$ cat src/rtl/seq_addsub_pkg.sv
// Shared definitions for the digit-serial adder/subtractor.
//   state_e     : controller states (IDLE, BUSY, DONE)
//   MODE_ADD/SUB: encoding of the in_mode operation select
//   clog2()     : counter width helper, never returns less than 1
package addsub_pkg;

    typedef enum logic [1:0] {
        ST_IDLE = 2'd0,
        ST_BUSY = 2'd1,
        ST_DONE = 2'd2
    } state_e;

    localparam logic MODE_ADD = 1'b0;
    localparam logic MODE_SUB = 1'b1;

    // Counter width for n digits; a single-digit build still gets a 1-bit counter.
    function automatic int unsigned clog2(input int unsigned n);
        int unsigned w;
        w = $clog2(n);
        return (w == 0) ? 1 : w;
    endfunction

endpackage

$ cat src/rtl/seq_addsub_if.sv
// Operand/result handshake bundle for seq_addsub.
//   in_valid/in_ready   : operand transfer (in_a, in_b, in_mode)
//   out_valid/out_ready : result transfer (out_result + flags)
//   master = producer/consumer side, slave = the arithmetic block.
interface seq_addsub_if #(
    parameter int unsigned WIDTH = 16
);
    logic             in_valid;
    logic             in_ready;
    logic [WIDTH-1:0] in_a;
    logic [WIDTH-1:0] in_b;
    logic             in_mode;
    logic             out_valid;
    logic             out_ready;
    logic [WIDTH-1:0] out_result;
    logic             out_overflow;
    logic             out_carry;
    logic             out_zero;
    logic             out_negative;

    modport master (
        output in_valid, in_a, in_b, in_mode, out_ready,
        input  in_ready, out_valid, out_result,
               out_overflow, out_carry, out_zero, out_negative
    );

    modport slave (
        input  in_valid, in_a, in_b, in_mode, out_ready,
        output in_ready, out_valid, out_result,
               out_overflow, out_carry, out_zero, out_negative
    );
endinterface

$ cat src/rtl/seq_addsub_digit.sv
// Combinational DIGIT-bit adder slice.
//   a, b  : digit operands
//   cin   : carry into bit 0
//   sum   : digit sum
//   cout  : carry out of the top bit
//   c_msb : carry into the top bit (for signed overflow detection)
module addsub_digit #(
    parameter int unsigned DIGIT = 4
) (
    input  logic [DIGIT-1:0] a,
    input  logic [DIGIT-1:0] b,
    input  logic             cin,
    output logic [DIGIT-1:0] sum,
    output logic             cout,
    output logic             c_msb
);
    localparam int unsigned SW = DIGIT + 1;

    logic [DIGIT:0] full_c;

    assign full_c = {1'b0, a} + {1'b0, b} + SW'(cin);
    assign sum    = full_c[DIGIT-1:0];
    assign cout   = full_c[DIGIT];
    // Top sum bit is a^b^carry_in, so the carry into it falls out by XOR.
    assign c_msb  = full_c[DIGIT-1] ^ a[DIGIT-1] ^ b[DIGIT-1];
endmodule

$ cat src/rtl/seq_addsub.sv
// Digit-serial two's-complement adder/subtractor.
// Adds DIGIT bits per clock, LSB first; result valid WIDTH/DIGIT cycles
// after the operand handshake, held in DONE until out_ready.
// Ports:
//   clk, rst_n : clock (rising edge), asynchronous active-low reset
//   bus        : seq_addsub_if.slave (operand and result handshakes)
// Build option:
//   SEQ_ADDSUB_SAT_EN : saturate the result on signed overflow
module seq_addsub
    import addsub_pkg::*;
#(
    parameter int unsigned WIDTH = 16,
    parameter int unsigned DIGIT = 4
) (
    input  logic         clk,
    input  logic         rst_n,
    seq_addsub_if.slave  bus
);
    localparam int unsigned NDIG  = WIDTH / DIGIT;
    localparam int unsigned CNT_W = clog2(NDIG);

    localparam logic [1:0] IDLE = ST_IDLE;
    localparam logic [1:0] BUSY = ST_BUSY;
    localparam logic [1:0] DONE = ST_DONE;

    // Reject illegal geometry at elaboration.
    if (WIDTH < 2 || DIGIT < 1 || (WIDTH % DIGIT) != 0) begin : g_bad_cfg
        $error("seq_addsub: WIDTH must be >= 2 and a multiple of DIGIT");
    end

    logic [1:0]       state_q, state_d;
    logic [CNT_W-1:0] cnt_q;
    logic [WIDTH-1:0] a_q, b_q, res_q;
    logic             cy_q;

    logic             accept_c, step_c, last_c;
    logic [DIGIT-1:0] sum_c;
    logic             cout_c, msb_c, ovf_c;
    logic [WIDTH-1:0] res_d, fin_c;

`ifdef SEQ_ADDSUB_SAT_EN
    localparam logic [WIDTH-1:0] SAT_POS = {1'b0, {(WIDTH-1){1'b1}}};
    localparam logic [WIDTH-1:0] SAT_NEG = {1'b1, {(WIDTH-1){1'b0}}};
    logic a_msb_q;
`endif

    // One slice, fed from the low digit of the shifting operand registers.
    addsub_digit #(.DIGIT(DIGIT)) u_digit (
        .a     (a_q[DIGIT-1:0]),
        .b     (b_q[DIGIT-1:0]),
        .cin   (cy_q),
        .sum   (sum_c),
        .cout  (cout_c),
        .c_msb (msb_c)
    );

    // State register and registered handshake outputs.
    always_ff @(posedge clk or negedge rst_n) begin
        if (!rst_n) begin
            state_q       <= IDLE;
            bus.in_ready  <= 1'b1;
            bus.out_valid <= 1'b0;
        end else begin
            state_q       <= state_d;
            bus.in_ready  <= (state_d == IDLE);
            bus.out_valid <= (state_d == DONE);
        end
    end

    // Next-state and datapath strobes.
    always_comb begin
        state_d  = state_q;
        accept_c = 1'b0;
        step_c   = 1'b0;
        last_c   = 1'b0;
        case (state_q)
            IDLE: begin
                if (bus.in_valid) begin
                    accept_c = 1'b1;
                    state_d  = BUSY;
                end
            end
            BUSY: begin
                step_c = 1'b1;
                if (cnt_q == CNT_W'(NDIG - 1)) begin
                    last_c  = 1'b1;
                    state_d = DONE;
                end
            end
            DONE: begin
                if (bus.out_ready) state_d = IDLE;
            end
            default: state_d = IDLE;
        endcase
    end

    // New digit enters at the top; after NDIG steps digit 0 sits at the bottom.
    always_comb begin
        res_d = (res_q >> DIGIT) | (WIDTH'(sum_c) << (WIDTH - DIGIT));
        ovf_c = msb_c ^ cout_c;
        fin_c = res_d;
`ifdef SEQ_ADDSUB_SAT_EN
        if (ovf_c) fin_c = a_msb_q ? SAT_NEG : SAT_POS;
`endif
    end

    // Operand shifters, carry, digit counter and result/flag registers.
    always_ff @(posedge clk or negedge rst_n) begin
        if (!rst_n) begin
            a_q              <= '0;
            b_q              <= '0;
            res_q            <= '0;
            cy_q             <= 1'b0;
            cnt_q            <= '0;
            bus.out_result   <= '0;
            bus.out_overflow <= 1'b0;
            bus.out_carry    <= 1'b0;
            bus.out_zero     <= 1'b0;
            bus.out_negative <= 1'b0;
`ifdef SEQ_ADDSUB_SAT_EN
            a_msb_q          <= 1'b0;
`endif
        end else if (accept_c) begin
            // Subtract as A + ~B + 1: the +1 rides in on the initial carry.
            a_q   <= bus.in_a;
            b_q   <= (bus.in_mode == MODE_SUB) ? ~bus.in_b : bus.in_b;
            cy_q  <= bus.in_mode;
            cnt_q <= '0;
            res_q <= '0;
`ifdef SEQ_ADDSUB_SAT_EN
            a_msb_q <= bus.in_a[WIDTH-1];
`endif
        end else if (step_c) begin
            a_q   <= a_q >> DIGIT;
            b_q   <= b_q >> DIGIT;
            cy_q  <= cout_c;
            res_q <= res_d;
            cnt_q <= last_c ? '0 : cnt_q + CNT_W'(1);
            if (last_c) begin
                bus.out_result   <= fin_c;
                bus.out_overflow <= ovf_c;
                bus.out_carry    <= cout_c;
                bus.out_zero     <= ~|fin_c;
                bus.out_negative <= fin_c[WIDTH-1];
            end
        end
    end
endmodule

$ cat src/flat_wrapper.sv
// flat-port wrapper written by rule: the top's interface ports become plain ports
module seq_addsub_flat import addsub_pkg::*;
#(
    parameter int unsigned WIDTH = 16,
    parameter int unsigned DIGIT = 4
)
  (clk, rst_n, bus_in_valid, bus_in_a, bus_in_b, bus_in_mode, bus_out_ready, bus_in_ready, bus_out_valid, bus_out_result, bus_out_overflow, bus_out_carry, bus_out_zero, bus_out_negative);
  seq_addsub_if #(.WIDTH(WIDTH)) bus_i ();
  input  logic clk;
  input  logic rst_n;
  input wire logic [$bits(bus_i.in_valid)-1:0] bus_in_valid;
  input wire logic [$bits(bus_i.in_a)-1:0] bus_in_a;
  input wire logic [$bits(bus_i.in_b)-1:0] bus_in_b;
  input wire logic [$bits(bus_i.in_mode)-1:0] bus_in_mode;
  input wire logic [$bits(bus_i.out_ready)-1:0] bus_out_ready;
  output wire logic [$bits(bus_i.in_ready)-1:0] bus_in_ready;
  output wire logic [$bits(bus_i.out_valid)-1:0] bus_out_valid;
  output wire logic [$bits(bus_i.out_result)-1:0] bus_out_result;
  output wire logic [$bits(bus_i.out_overflow)-1:0] bus_out_overflow;
  output wire logic [$bits(bus_i.out_carry)-1:0] bus_out_carry;
  output wire logic [$bits(bus_i.out_zero)-1:0] bus_out_zero;
  output wire logic [$bits(bus_i.out_negative)-1:0] bus_out_negative;
  assign bus_i.in_valid = bus_in_valid;
  assign bus_i.in_a = bus_in_a;
  assign bus_i.in_b = bus_in_b;
  assign bus_i.in_mode = bus_in_mode;
  assign bus_i.out_ready = bus_out_ready;
  assign bus_in_ready = bus_i.in_ready;
  assign bus_out_valid = bus_i.out_valid;
  assign bus_out_result = bus_i.out_result;
  assign bus_out_overflow = bus_i.out_overflow;
  assign bus_out_carry = bus_i.out_carry;
  assign bus_out_zero = bus_i.out_zero;
  assign bus_out_negative = bus_i.out_negative;
  seq_addsub #(.WIDTH(WIDTH), .DIGIT(DIGIT)) u_core (.clk(clk), .rst_n(rst_n), .bus(bus_i));
endmodule
$ cat config.mk
export PLATFORM = ihp-sg13g2
export DESIGN_NAME = seq_addsub_flat
export DESIGN_NICKNAME = d
export VERILOG_FILES = /design/src/rtl/seq_addsub_pkg.sv /design/src/rtl/seq_addsub_if.sv /design/src/rtl/seq_addsub_digit.sv /design/src/rtl/seq_addsub.sv /design/src/flat_wrapper.sv
export SDC_FILE = /design/constraint.sdc
export NUM_CORES = 1
export LEC_CHECK = 0
export CAP_MARGIN = 20
export CORE_MARGIN = 22
export CORE_UTILIZATION = 40
export DETAILED_ROUTE_END_ITERATION = 8
export DONT_BUFFER_PORTS = 1
export PLACE_DENSITY = 0.62
export SLEW_MARGIN = 20
export SYNTH_ARGS = -nofsm -noshare
export SYNTH_HDL_FRONTEND = slang
export SYNTH_SLANG_ARGS = --single-unit
$ cat constraint.sdc
create_clock -name clk -period 1.55 [get_ports clk]
set_input_delay 0.0775 -clock clk [delete_from_list [all_inputs] [get_ports clk]]
set_output_delay 0.0775 -clock clk [all_outputs]
set_load 0.05 [all_outputs]
* Word-level counts from Yosys, hierarchy flattened
Cells that the tools add are included.
Widths: inputs -> output; s select.
** Word-level totals
- Bits in registers :: 75
- Bits in latches :: 0
- Memory bits (writable) :: 0
- Bits in read-only memories :: 0
- Input bits :: 37
- Output and inout port bits :: 22
- Logic and storage cells :: 53
- Memories :: 0
** Cells by class
- $add $sub $neg :: 3
- $mul :: 0
- Divide/modulo/power cells :: 0
- Magnitude comparators :: 0
- Equality and inequality tests :: 4
- Shift operators :: 0
- Muxes and demuxes :: 21
- Bitwise gates (word level) :: 6
- Reduce and logical (&&, ||, !) cells :: 6
** Operators with widths (count)
- $mux 16 :: 7
- $not 16->16 :: 1
- $or 12x16->16 :: 1
- $reduce_or 16->1 :: 1
- $mux 2 :: 6
- $mux 1 :: 7
- $eq 2x2->1 const B :: 3
- $pmux 2 s3 :: 1
- $add 4x4->5 :: 1
- $add 5x1->5 :: 1
- $logic_not 2->1 :: 2
- $reduce_and 3->1 :: 1
- $xor 1x1->1 :: 3
- $add 2x1->2 const B :: 1
- $eq 2x1->1 const B :: 1
- $reduce_bool 2->1 :: 1
- $logic_not 1->1 :: 1
- $not 1->1 :: 1

* Depth between registers and ports, before layout
Gate-level depths: netlist of run 1.
- Depth in word-level cells :: 6
- Depth in mapped cells :: 7
- Depth with buffers taken out :: 5

* By module
A second synthesis of run 1 with hierarchy kept.
** Unflattened totals
- Cell total of the unflattened synthesis :: 303
- Area, all modules :: 5946.3 um^2
** Modules (own cells, without submodules)
- seq_addsub :: times used 1, cells an instance 281, area an instance 5703.2 um^2, sequential area each 3380.2 um^2
- addsub_digit :: times used 1, cells an instance 22, area an instance 243.1 um^2, sequential area each 0.0 um^2

* Worst setup path after synthesis of run 1
No wires, ideal clock.
- Kind :: register -> register
- Start point :: reg, netlist name u_core.bus.out_valid
- End point :: reg, netlist name u_core.bus.out_zero
- Data arrival time :: 1055 ps
- Slack :: 378 ps
- Cell stages (with the launch flop) :: 8
- Path buffers :: 2
- Cells stage by stage :: dfrbpq_1 -> buf_2 -> nor2b_2 -> nand3_1 -> buf_1 -> nor4_1 -> and3_1 -> a21o_1

* Final worst setup path of run 1
- Start point :: reg u_core.state_q[0]
- End point :: reg u_core.a_q[1]
** Between the ends
- Word-level cells in the longest chain between the ends :: 3
- Elaborated cells on any way between the ends :: 6
- Those cells by class :: eq/ne: 1; mux: 3; reduce/logical: 2
** RTL lines
- start, declared :: line seq_addsub.sv:31 : logic [1:0] state_q, state_d;
- start signal, assigned :: line seq_addsub.sv:64 : state_q <= state_d;
- $eq 2x1->1 / $logic_not 2->1 (equally long branches) :: line seq_addsub.sv:76 : case (state_q)
- $mux 1 :: line seq_addsub.sv:76
- $reduce_bool 2->1 (no line) / $mux 16 (equally long branches)
- end signal, assigned :: line seq_addsub.sv:125 : a_q <= bus.in_a;
- end signal, assigned :: line seq_addsub.sv:134 : a_q <= a_q >> DIGIT;
- end, declared :: line seq_addsub.sv:33 : logic [WIDTH-1:0] a_q, b_q, res_q;
Parallel ways exist; a longest one is shown, timed or not.
A chain may end at the register's enable or synchronous reset.

==> results of run 1 <==
==> per-stage QoR <==
stage | setup slack [ps] | hold WS, ps
4_1_cts | 296 | -142
6_report | 317 | 10.2
3_5_place_dp | 355 | 204
5_1_grt | 194 | 3.50
3_3_place_gp | 398 | 205
2_1_floorplan | 378 | 175
==> cells by family after synthesis <==
logic type	share of synthesized area, %
xor+xnor	5.91
simple gates	7.76
mux	4.34
compound gates	20.0
buf+inv	4.62
flops	57.4
==> cell type report <==
cell class	count	area, µm²	area share [%]
Multi-Input combinational cell	205	2240	31.8
Timing Repair Buffer	71	876	12.4
Sequential cell	69	3380	48.0
Clock buffer	17	392	5.57
Inverter	17	92.5	1.31
Clock inverter	11	59.9	0.850
==> per-layer routing <==
metal / up-vias / global-route usage, %
Metal1: 1339 / -
Metal2: 1201 / 14.5
Metal4: 0 / 0
Metal5: - / 0
Metal3: 67 / 9.46
==> critical path, delay by kind of cell (launching register included) <==
| family | cells | cell delay [ps] |
|---|---|---|
| flip-flops | 1 | 190 |
| AO/OA/AOI/OAI | 2 | 120 |
| AND/OR/NAND/NOR | 1 | 70 |
| buffers and inverters | 3 | 740 |
==> power by group <==
part	switching [µW]	internal [µW]	total, µW
Sequential	670	3410	4080
Clock	486	798	1280
Combinational	927	726	1650
==> registers in the layout, indices dropped and copies added, names as in the netlist <==
register,cells
u_core.bus.in_ready,1
u_core.cy_q,1
u_core.bus.out_zero,1
u_core.res_q,12
u_core.bus.out_overflow,1
u_core.state_q,1
u_core.b_q,16
u_core.cnt_q,2
u_core.bus.out_result,16
u_core.a_q,16
u_core.bus.out_carry,1
u_core.bus.out_valid,1
==> placed cells by master (no fill, tap or decap) <==
cell type,instances
or2_2,1
nand3_1,3
and3_1,2
nand2_1,24
or2_1,4
nor4_1,4
nor2b_2,1
buf_8,16
buf_1,32
a21o_2,1
dlygate4sd3_1,35
a21oi_1,4
mux2_2,1
a21o_1,5
dfrbpq_1,69
o21ai_1,41
xor2_1,15
a22oi_1,61
buf_4,1
buf_2,3
nor2_1,3
mux2_1,13
a221oi_1,2
and2_1,2
buf_16,1
xnor2_1,9
nor3_1,1
inv_1,28
nor2b_1,7
or4_1,1
==> how the worst max path moves through the flow <==
stage                     slack (ps)                   to                  from
after floorplan                  380  u_core.bus.out_zero  u_core.bus.out_valid
after global placement           400  u_core.bus.out_zero         u_core.a_q[0]
after detailed placement         360          u_core.cy_q         u_core.a_q[0]
after CTS                        300        u_core.a_q[1]     u_core.state_q[0]
after global routing             190        u_core.a_q[1]     u_core.state_q[0]
final                            320        u_core.a_q[1]     u_core.state_q[0]
==> metrics.csv, run 1 <==
stage,metric,value,unit
timing,Rel. slew slack,83.0,%
clock_network,clock buffer depth,2,
logic_synthesis,synthesized cell area,5890,µm²
global_routing,largest net degree at the start of global routing,70,
clock_network,post_cts resized,0,
clock_network,CTS tree,done,
critical_path,Crit. End Element,flip-flop,
worst_hold_path,hold endpoint,u_core.b_q[2],
finish,Final Core Density,49.7,%
finish,"Design Area, Final",7040,µm²
route,post-route ant nets,0,
route,Metal2 Wirelength,5770,µm
critical_path,Worst R2R Setup Slack,320,ps
clock_network,CTS sink cnt,69,
status,failing checks,max-fanout violations,
logic_synthesis,syn nets,352,
placement,DP Area,5960,µm²
critical_path,Worst Path Required,1760,ps
logic_synthesis,commonest cells in the netlist,"dfrbpq_1 (69), a22oi_1 (61), o21ai_1 (41)",
finish,Layout area overhead,19.5,%
critical_path,"Top cell by count, worst path",buf_1,
timing,worst slew pin tran,425,ps
clock_network,H-tree Lvls,4,
route,DRT iter0 DRCs,200,
power,Peak VDD IR,0.0102,V
placement,I/O Buffers,0,
critical_path,Worst R2R Path Depth,6,
global_routing,initial antenna violation count,0,
die,die height,165,µm
die,die area,27400,µm²
global_routing,vias in the first global route,2677,
placement,Detailed Place HPWL,7800,µm
worst_hold_path,hold-critical path depth,3,
die,row count,31,
timing,Final Hold Fails,0,
finish,Non-Filler Instances,390,
die,Ports,59,
die,die width,165,µm
route,max layer used,Metal4,
clock_network,CTS Hold Bufs,34,
critical_path,cells along the critical path,"buf_1, buf_1, nor2b_1, a22oi_1, dlygate4sd3_1, o21ai_1",
critical_path,critical path peak fanout,8,
logic_synthesis,unique cell type count in the Yosys netlist,26,
clock_network,"Reg clk slew, reported paths",30,ps
clock_network,Post-CTS Repair Setup Buffers,0,
finish,# diodes,0,
finish,fill count,795,
route,Metal4 routed wirelength,338,µm
power,power per cell area,997,nW/µm²
finish,share of layout cells above drive strength 1,6.41,%
placement,Cells after DPL,324,
timing,Sum Neg Setup Slack,0,ps
timing,RSZ-0062 raised after global routing,no,
logic_synthesis,Area contributors post-synth,"dfrbpq_1 (57%), a22oi_1 (11%), o21ai_1 (6.3%)",
timing,pins over their fanout limit,2,
logic_synthesis,post-synth top area share,57.4,%
critical_path,CP max stage delay,380,ps
status,outcome,"finished, violations left",
timing,final setup fails,0,
critical_path,Setup Crit Path Kind,flip-flop to flip-flop,
critical_path,WP data arrival,1440,ps
clock_network,TritonCTS Buffers,17,
route,Metal3 Wirelength,5220,µm
logic_synthesis,#FFs+latches synth,69,
timing,Period minus WS final,1230,ps
run,max cap viols,0,
timing,max-slew violations,0,
logic_synthesis,Ys Warns,1,
critical_path,reg-to-reg endpoint,u_core.a_q[1],
route,via density per instance,6.68,
die,initial core utilization,41.6,%
die,Core Footprint,14200,µm²
logic_synthesis,"count leader, synth",dfrbpq_1,
route,# DRC,0,
global_routing,overall routing resource usage,5.86,%
clock_network,clock latency on the worst-skew pair,330,ps
global_routing,first-pass GRT wire length,17600,µm
logic_synthesis,commonest register cell after synthesis,dfrbpq_1,
logic_synthesis,register area share after synthesis,57.4,%
worst_hold_path,hold_sp,bus_in_mode,
worst_hold_path,Hold Crit Class,primary input to flip-flop,
finish,fin nets,418,
power,Leak,0.493,µW
global_routing,total gr overflow,0,
logic_synthesis,Synth Area per Inst,18.7,µm²
placement,GP Congestion,0.532,
critical_path,reg2reg start,u_core.state_q[0],
die,Tap Cells,0,
critical_path,CP Launch Type,flip-flop,
power,Tot Pwr,7020,µW
clock_network,Clock Tree Root,buf_4,
timing,Worst Skew,3.34,ps
timing,max frequency,0.811,GHz
route,DR vias,2607,
route,wire per inst,29.0,µm
critical_path,Crit-path slowest cell,dlygate4sd3_1,
logic_synthesis,Yosys top cell by area,dfrbpq_1,
timing,Final Cycle Share,79.5,%
route,total wire length,11300,µm
route,drt pass-1 iters,4,
logic_synthesis,Synth Instances,315,
No activity file was read; power rests on OpenSTA's default activity.
==> run 2, diff against run 1 <==
Clock period 1.55 ns to 1.25 ns, I/O delays scaled along.
==> metrics.csv, run 2 (synthesis results as in run 1) <==
stage,metric,value,unit
clock_network,post_cts resized,0,
die,initial core utilization,41.6,%
power,Leak,0.496,µW
critical_path,CP Launch Type,flip-flop,
placement,GP Congestion,0.529,
timing,post-route setup slack,106,ps
run,max cap viols,0,
timing,RSZ-0062 raised after global routing,no,
finish,Reg area,3380,µm²
critical_path,cells along the critical path,"a21o_2, nand3_1, a221oi_1, buf_2, mux2_2, o21ai_1",
status,failing checks,max-fanout violations,
timing,Rel. slew slack,83.1,%
placement,I/O Buffers,0,
die,die width,165,µm
finish,most frequent cells in the layout,"dfrbpq_1 (69), a22oi_1 (61), o21ai_1 (41), dlygate4sd3_1 (37), buf_1 (36)",
power,Peak VDD IR,0.0191,V
critical_path,critical path peak fanout,6,
global_routing,vias in the first global route,2637,
clock_network,"Reg clk slew, reported paths",30,ps
global_routing,largest net degree at the start of global routing,70,
timing,Final Hold Fails,0,
critical_path,Crit. End Element,flip-flop,
route,wire per inst,28.2,µm
finish,fin nets,425,
finish,Multi-input gate area,2240,µm²
route,total wire length,11200,µm
critical_path,Setup Crit Path Kind,flip-flop to flip-flop,
finish,"commonest non-fill, non-tap cell in the layout",dfrbpq_1,
placement,Cells after DPL,328,
route,DRT iter0 DRCs,171,
finish,fill count,761,
clock_network,Clock Tree Root,buf_4,
clock_network,CTS tree,done,
route,# DRC,0,
die,Ports,59,
critical_path,Worst Path Required,1460,ps
route,Metal4 routed wirelength,259,µm
route,DR vias,2612,
timing,final setup fails,0,
global_routing,total gr overflow,0,
timing,max-slew violations,0,
global_routing,initial antenna violation count,0,
critical_path,WP data arrival,1350,ps
timing,Sum Neg Setup Slack,0,ps
clock_network,CTS sink cnt,69,
placement,Detailed Place HPWL,7840,µm
route,post-route ant nets,0,
clock_network,TritonCTS Buffers,17,
die,Tap Cells,0,
finish,share of layout cells above drive strength 1,6.55,%
finish,Layout area overhead,20.7,%
timing,Hold WS,18.9,ps
worst_hold_path,Hold Crit Class,primary input to flip-flop,
clock_network,clock latency on the worst-skew pair,330,ps
timing,max frequency,0.874,GHz
die,die height,165,µm
die,row count,31,
timing,Worst Skew,5.56,ps
timing,Period minus WS final,1140,ps
clock_network,clock buffer depth,2,
critical_path,Crit-path slowest cell,dfrbpq_1,
route,via density per instance,6.58,
route,Metal3 Wirelength,5390,µm
timing,pins over their fanout limit,2,
die,Core Footprint,14200,µm²
global_routing,overall routing resource usage,5.78,%
critical_path,CP max stage delay,240,ps
finish,largest registers,"u_core.a_q x16, u_core.b_q x16, u_core.bus.out_result x16",
route,Metal2 Wirelength,5570,µm
status,outcome,"finished, violations left",
placement,Place WS,47.2,ps
timing,Final Cycle Share,91.5,%
timing,worst slew pin tran,425,ps
power,power per cell area,1230,nW/µm²
finish,# diodes,0,
die,die area,27400,µm²
critical_path,CP bufs+invs,1,
critical_path,"CP delay by family, top",compound AO/OA/AOI/OAI gates,
global_routing,first-pass GRT wire length,17400,µm
route,drt pass-1 iters,4,
finish,Non-Filler Instances,397,
clock_network,H-tree Lvls,4,
## run 2: cell count changes in the layout (fill, tap and decap cells not counted)
cell,delta
buf_1,+4
buf_2,+1
dlygate4sd3_1,+2
## run 2: tightest hold or removal path, stage by stage
cell     delay (ps)
xnor2_1          80
a21o_1          110
a22oi_1          60
## run 2: where the power goes
part	internal [µW]	switching, µW
combinational	915	1160
clock	990	632
sequential	4230	826
total	6140	2620
## run 2: cell type report
type	count	share of cell area, %
clock buffer	17	5.51
clock inverter	11	0.842
inverter	17	1.30
multi-input combinational	205	31.5
sequential	69	47.5
timing repair buffer	78	13.3
## run 2: metal layers
| metal | track usage (%) | part of all wire [%] | vias to the layer above |
|---|---|---|---|
| Metal3 | 9.76 | 48 | 52 |
| Metal1 | - | - | 1352 |
| Metal5 | 0 | 0 | - |
| Metal2 | 13.7 | 50 | 1208 |
| Metal4 | 0.0679 | 2.3 | 0 |
## run 2: repair_timing
item	CTS	global route
hold endpoints to repair	104	69
hold buffers	36	2
endpoints found under the setup margin	0	3
setup buffers	0	1
## run 2: worst paths after layout
kind / startpoint / end / slack, ps / cells after the start
max: u_core.a_q[0] / u_core.bus.out_overflow / 110 / 6
min: bus_in_mode / u_core.b_q[1] / 20 / 3
max reg2reg: u_core.a_q[0] / u_core.bus.out_overflow / 110 / 6
min reg2reg: u_core.bus.out_result[15] / u_core.bus.out_result[15] / 290 / 2
max in group asynchronous: rst_n / u_core.res_q[9] / 770 / 2
min in group asynchronous: rst_n / u_core.a_q[12] / 420 / 2
## run 2: metrics by stage
step | power (µW) | area (µm²) | util [%]
final | 8760 | 7110 | 50.2
after global routing | 9230 | 7110 | 50.2
after detailed placement | 7050 | 5990 | 42.2
after CTS | 8760 | 7030 | 49.6
after floorplan | 6450 | 5890 | -
after global placement | 6990 | 5990 | 42.2
==> run 3, diff against run 2 <==
Settings changed: PLACE_DENSITY 0.62 to 0.61, SYNTH_HIERARCHICAL from default to 1.
==> metrics.csv, run 3 <==
stage,metric,value,unit
status,outcome,"finished, violations left",
status,failing checks,max-fanout violations,
finish,"commonest non-fill, non-tap cell in the layout",dfrbpq_1,
logic_synthesis,unique cell type count in the Yosys netlist,26,
placement,I/O Buffers,0,
logic_synthesis,Synth Instances,303,
placement,DP Area,6010,µm²
die,initial core utilization,40.5,%
logic_synthesis,synthesized cell area,5950,µm²
timing,Rel. slew slack,83.1,%
global_routing,first-pass GRT wire length,17300,µm
finish,fill count,818,
global_routing,initial antenna violation count,0,
finish,Final Core Density,48.7,%
clock_network,clock buffer depth,2,
timing,Hold WS,24.8,ps
logic_synthesis,Yosys top cell by area,dfrbpq_1,
route,post-route ant nets,0,
clock_network,clock latency on the worst-skew pair,340,ps
die,die height,166,µm
finish,Layout area overhead,20.3,%
power,Peak VDD IR,0.0101,V
placement,GP Congestion,0.519,
die,row count,32,
route,via density per instance,6.23,
logic_synthesis,"count leader, synth",dfrbpq_1,
critical_path,Worst R2R Path Depth,7,
timing,Worst Skew,4.20,ps
timing,worst slew pin tran,424,ps
run,max cap viols,0,
finish,"Design Area, Final",7160,µm²
die,die width,166,µm
critical_path,CP Launch Type,flip-flop,
logic_synthesis,syn nets,340,
placement,Detailed Place HPWL,7730,µm
finish,fin nets,414,
finish,share of layout cells above drive strength 1,8.55,%
logic_synthesis,register area share after synthesis,56.8,%
logic_synthesis,#FFs+latches synth,69,
critical_path,Crit. End Element,flip-flop,
timing,post-route setup slack,49.6,ps
clock_network,Clock Tree Root,buf_4,
clock_network,H-tree Lvls,4,
critical_path,reg-to-reg endpoint,u_core/bus.out_zero,
clock_network,CTS sink cnt,69,
worst_hold_path,hold_sp,bus_in_valid,
die,Core Footprint,14700,µm²
timing,max frequency,0.833,GHz
finish,most frequent cells in the layout,"dfrbpq_1 (66), o21ai_1 (40), dlygate4sd3_1 (38), a22oi_1 (35), buf_1 (29)",
critical_path,Worst R2R Setup Slack,50,ps
global_routing,largest net degree at the start of global routing,70,
logic_synthesis,post-synth top area share,56.8,%
worst_hold_path,Hold Crit Class,primary input to flip-flop,
worst_hold_path,hold endpoint,u_core/a_q[15],
timing,Final Cycle Share,96.0,%
die,die area,27500,µm²
timing,final setup fails,0,
global_routing,vias in the first global route,2531,
clock_network,Post-CTS Repair Setup Buffers,0,
timing,Period minus WS final,1200,ps
logic_synthesis,Ys Warns,5,
die,Ports,59,
clock_network,"Reg clk slew, reported paths",30,ps
route,wire per inst,28.6,µm
critical_path,Worst Path Required,1480,ps
critical_path,Crit. Startpoint,u_core/b_q[0],
critical_path,Setup Crit Path Kind,flip-flop to flip-flop,
timing,Final Hold Fails,0,
clock_network,CTS tree,done,
power,Leak,0.525,µW
logic_synthesis,Area contributors post-synth,"dfrbpq_1 (57%), a22oi_1 (6.4%), mux2_1 (6.1%)",
logic_synthesis,Synth Area per Inst,19.6,µm²
critical_path,reg2reg start,u_core/b_q[0],
critical_path,critical path peak fanout,4,
finish,largest registers,"u_core/a_q x16, u_core/b_q x16, u_core/bus.out_result x16",
placement,Place WS,47.2,ps
route,drt pass-1 iters,4,
global_routing,total gr overflow,0,
clock_network,TritonCTS Buffers,17,
route,DR vias,2406,
route,total wire length,11000,µm
logic_synthesis,commonest cells in the netlist,"dfrbpq_1 (69), o21ai_1 (40), a22oi_1 (35)",
finish,# diodes,0,
power,power per cell area,1280,nW/µm²
logic_synthesis,commonest register cell after synthesis,dfrbpq_1,
timing,pins over their fanout limit,2,
worst_hold_path,hold-critical path depth,4,
timing,max-slew violations,0,
route,# DRC,0,
route,DRT iter0 DRCs,165,
die,Tap Cells,0,
critical_path,WP data arrival,1430,ps
global_routing,overall routing resource usage,5.65,%
## run 3: cell type report
class	count	area (µm²)	share of cell area [%]
multi-input combinational	201	2280	31.8
timing repair buffer	75	969	13.5
clock inverter	11	59.9	0.837
sequential	69	3390	47.3
clock buffer	17	392	5.48
inverter	13	74.4	1.04
## run 3: worst max-delay path by stage
stage,endpoint,slack (ps),cells past startpoint
after detailed placement,u_core/bus.out_zero,50,8
after CTS,u_core/bus.out_zero,40,7
after global routing,u_core/bus.out_zero,-20,7
after global placement,u_core/bus.out_zero,80,7
final,u_core/bus.out_zero,50,7
after floorplan,u_core/bus.out_zero,110,7
## run 3: critical path: stages, from the launching register on
cell,delay (ps)
dfrbpq_1,230
a21oi_2,50
or3_1,140
and2_1,90
xnor2_1,120
nor4_2,170
and4_1,180
mux2_1,90
## run 3: power by group
group	switching, µW	internal (µW)
Clock	630	992
Sequential	836	4310
Combinational	1210	1190
Total	2680	6490
## run 3: cells by family after synthesis
family	count (synthesis)	share of synthesized area [%]
compound gates	97	17.0
flops	69	56.8
simple gates	59	8.85
buf+inv	33	5.07
xor+xnor	25	6.10
mux	20	6.10
## run 3: per-layer routing
metal   vias to the layer above  GRT usage [%]  wire length [µm]
Metal5                        -              0                 0
Metal4                        0              0               159
Metal3                       44           8.55              4690
Metal2                     1076           14.8              6200
Metal1                     1286              -                 -
## run 3: through the flow
stage                     instances  total power (µW)  setup TNS [ps]
after floorplan                 303              6840               0
after global placement          317              7360               0
after detailed placement        317              7430               0
after CTS                       382              9150               0
after global routing            386              9660           -15.1
final                           386              9170               0
## run 3: repair_timing
| action | CTS | global route |
|---|---|---|
| resized for setup | 0 | 5 |
| endpoints found under the setup margin | 0 | 2 |
| hold endpoints to repair | 106 | 69 |
| hold buffers | 37 | 2 |
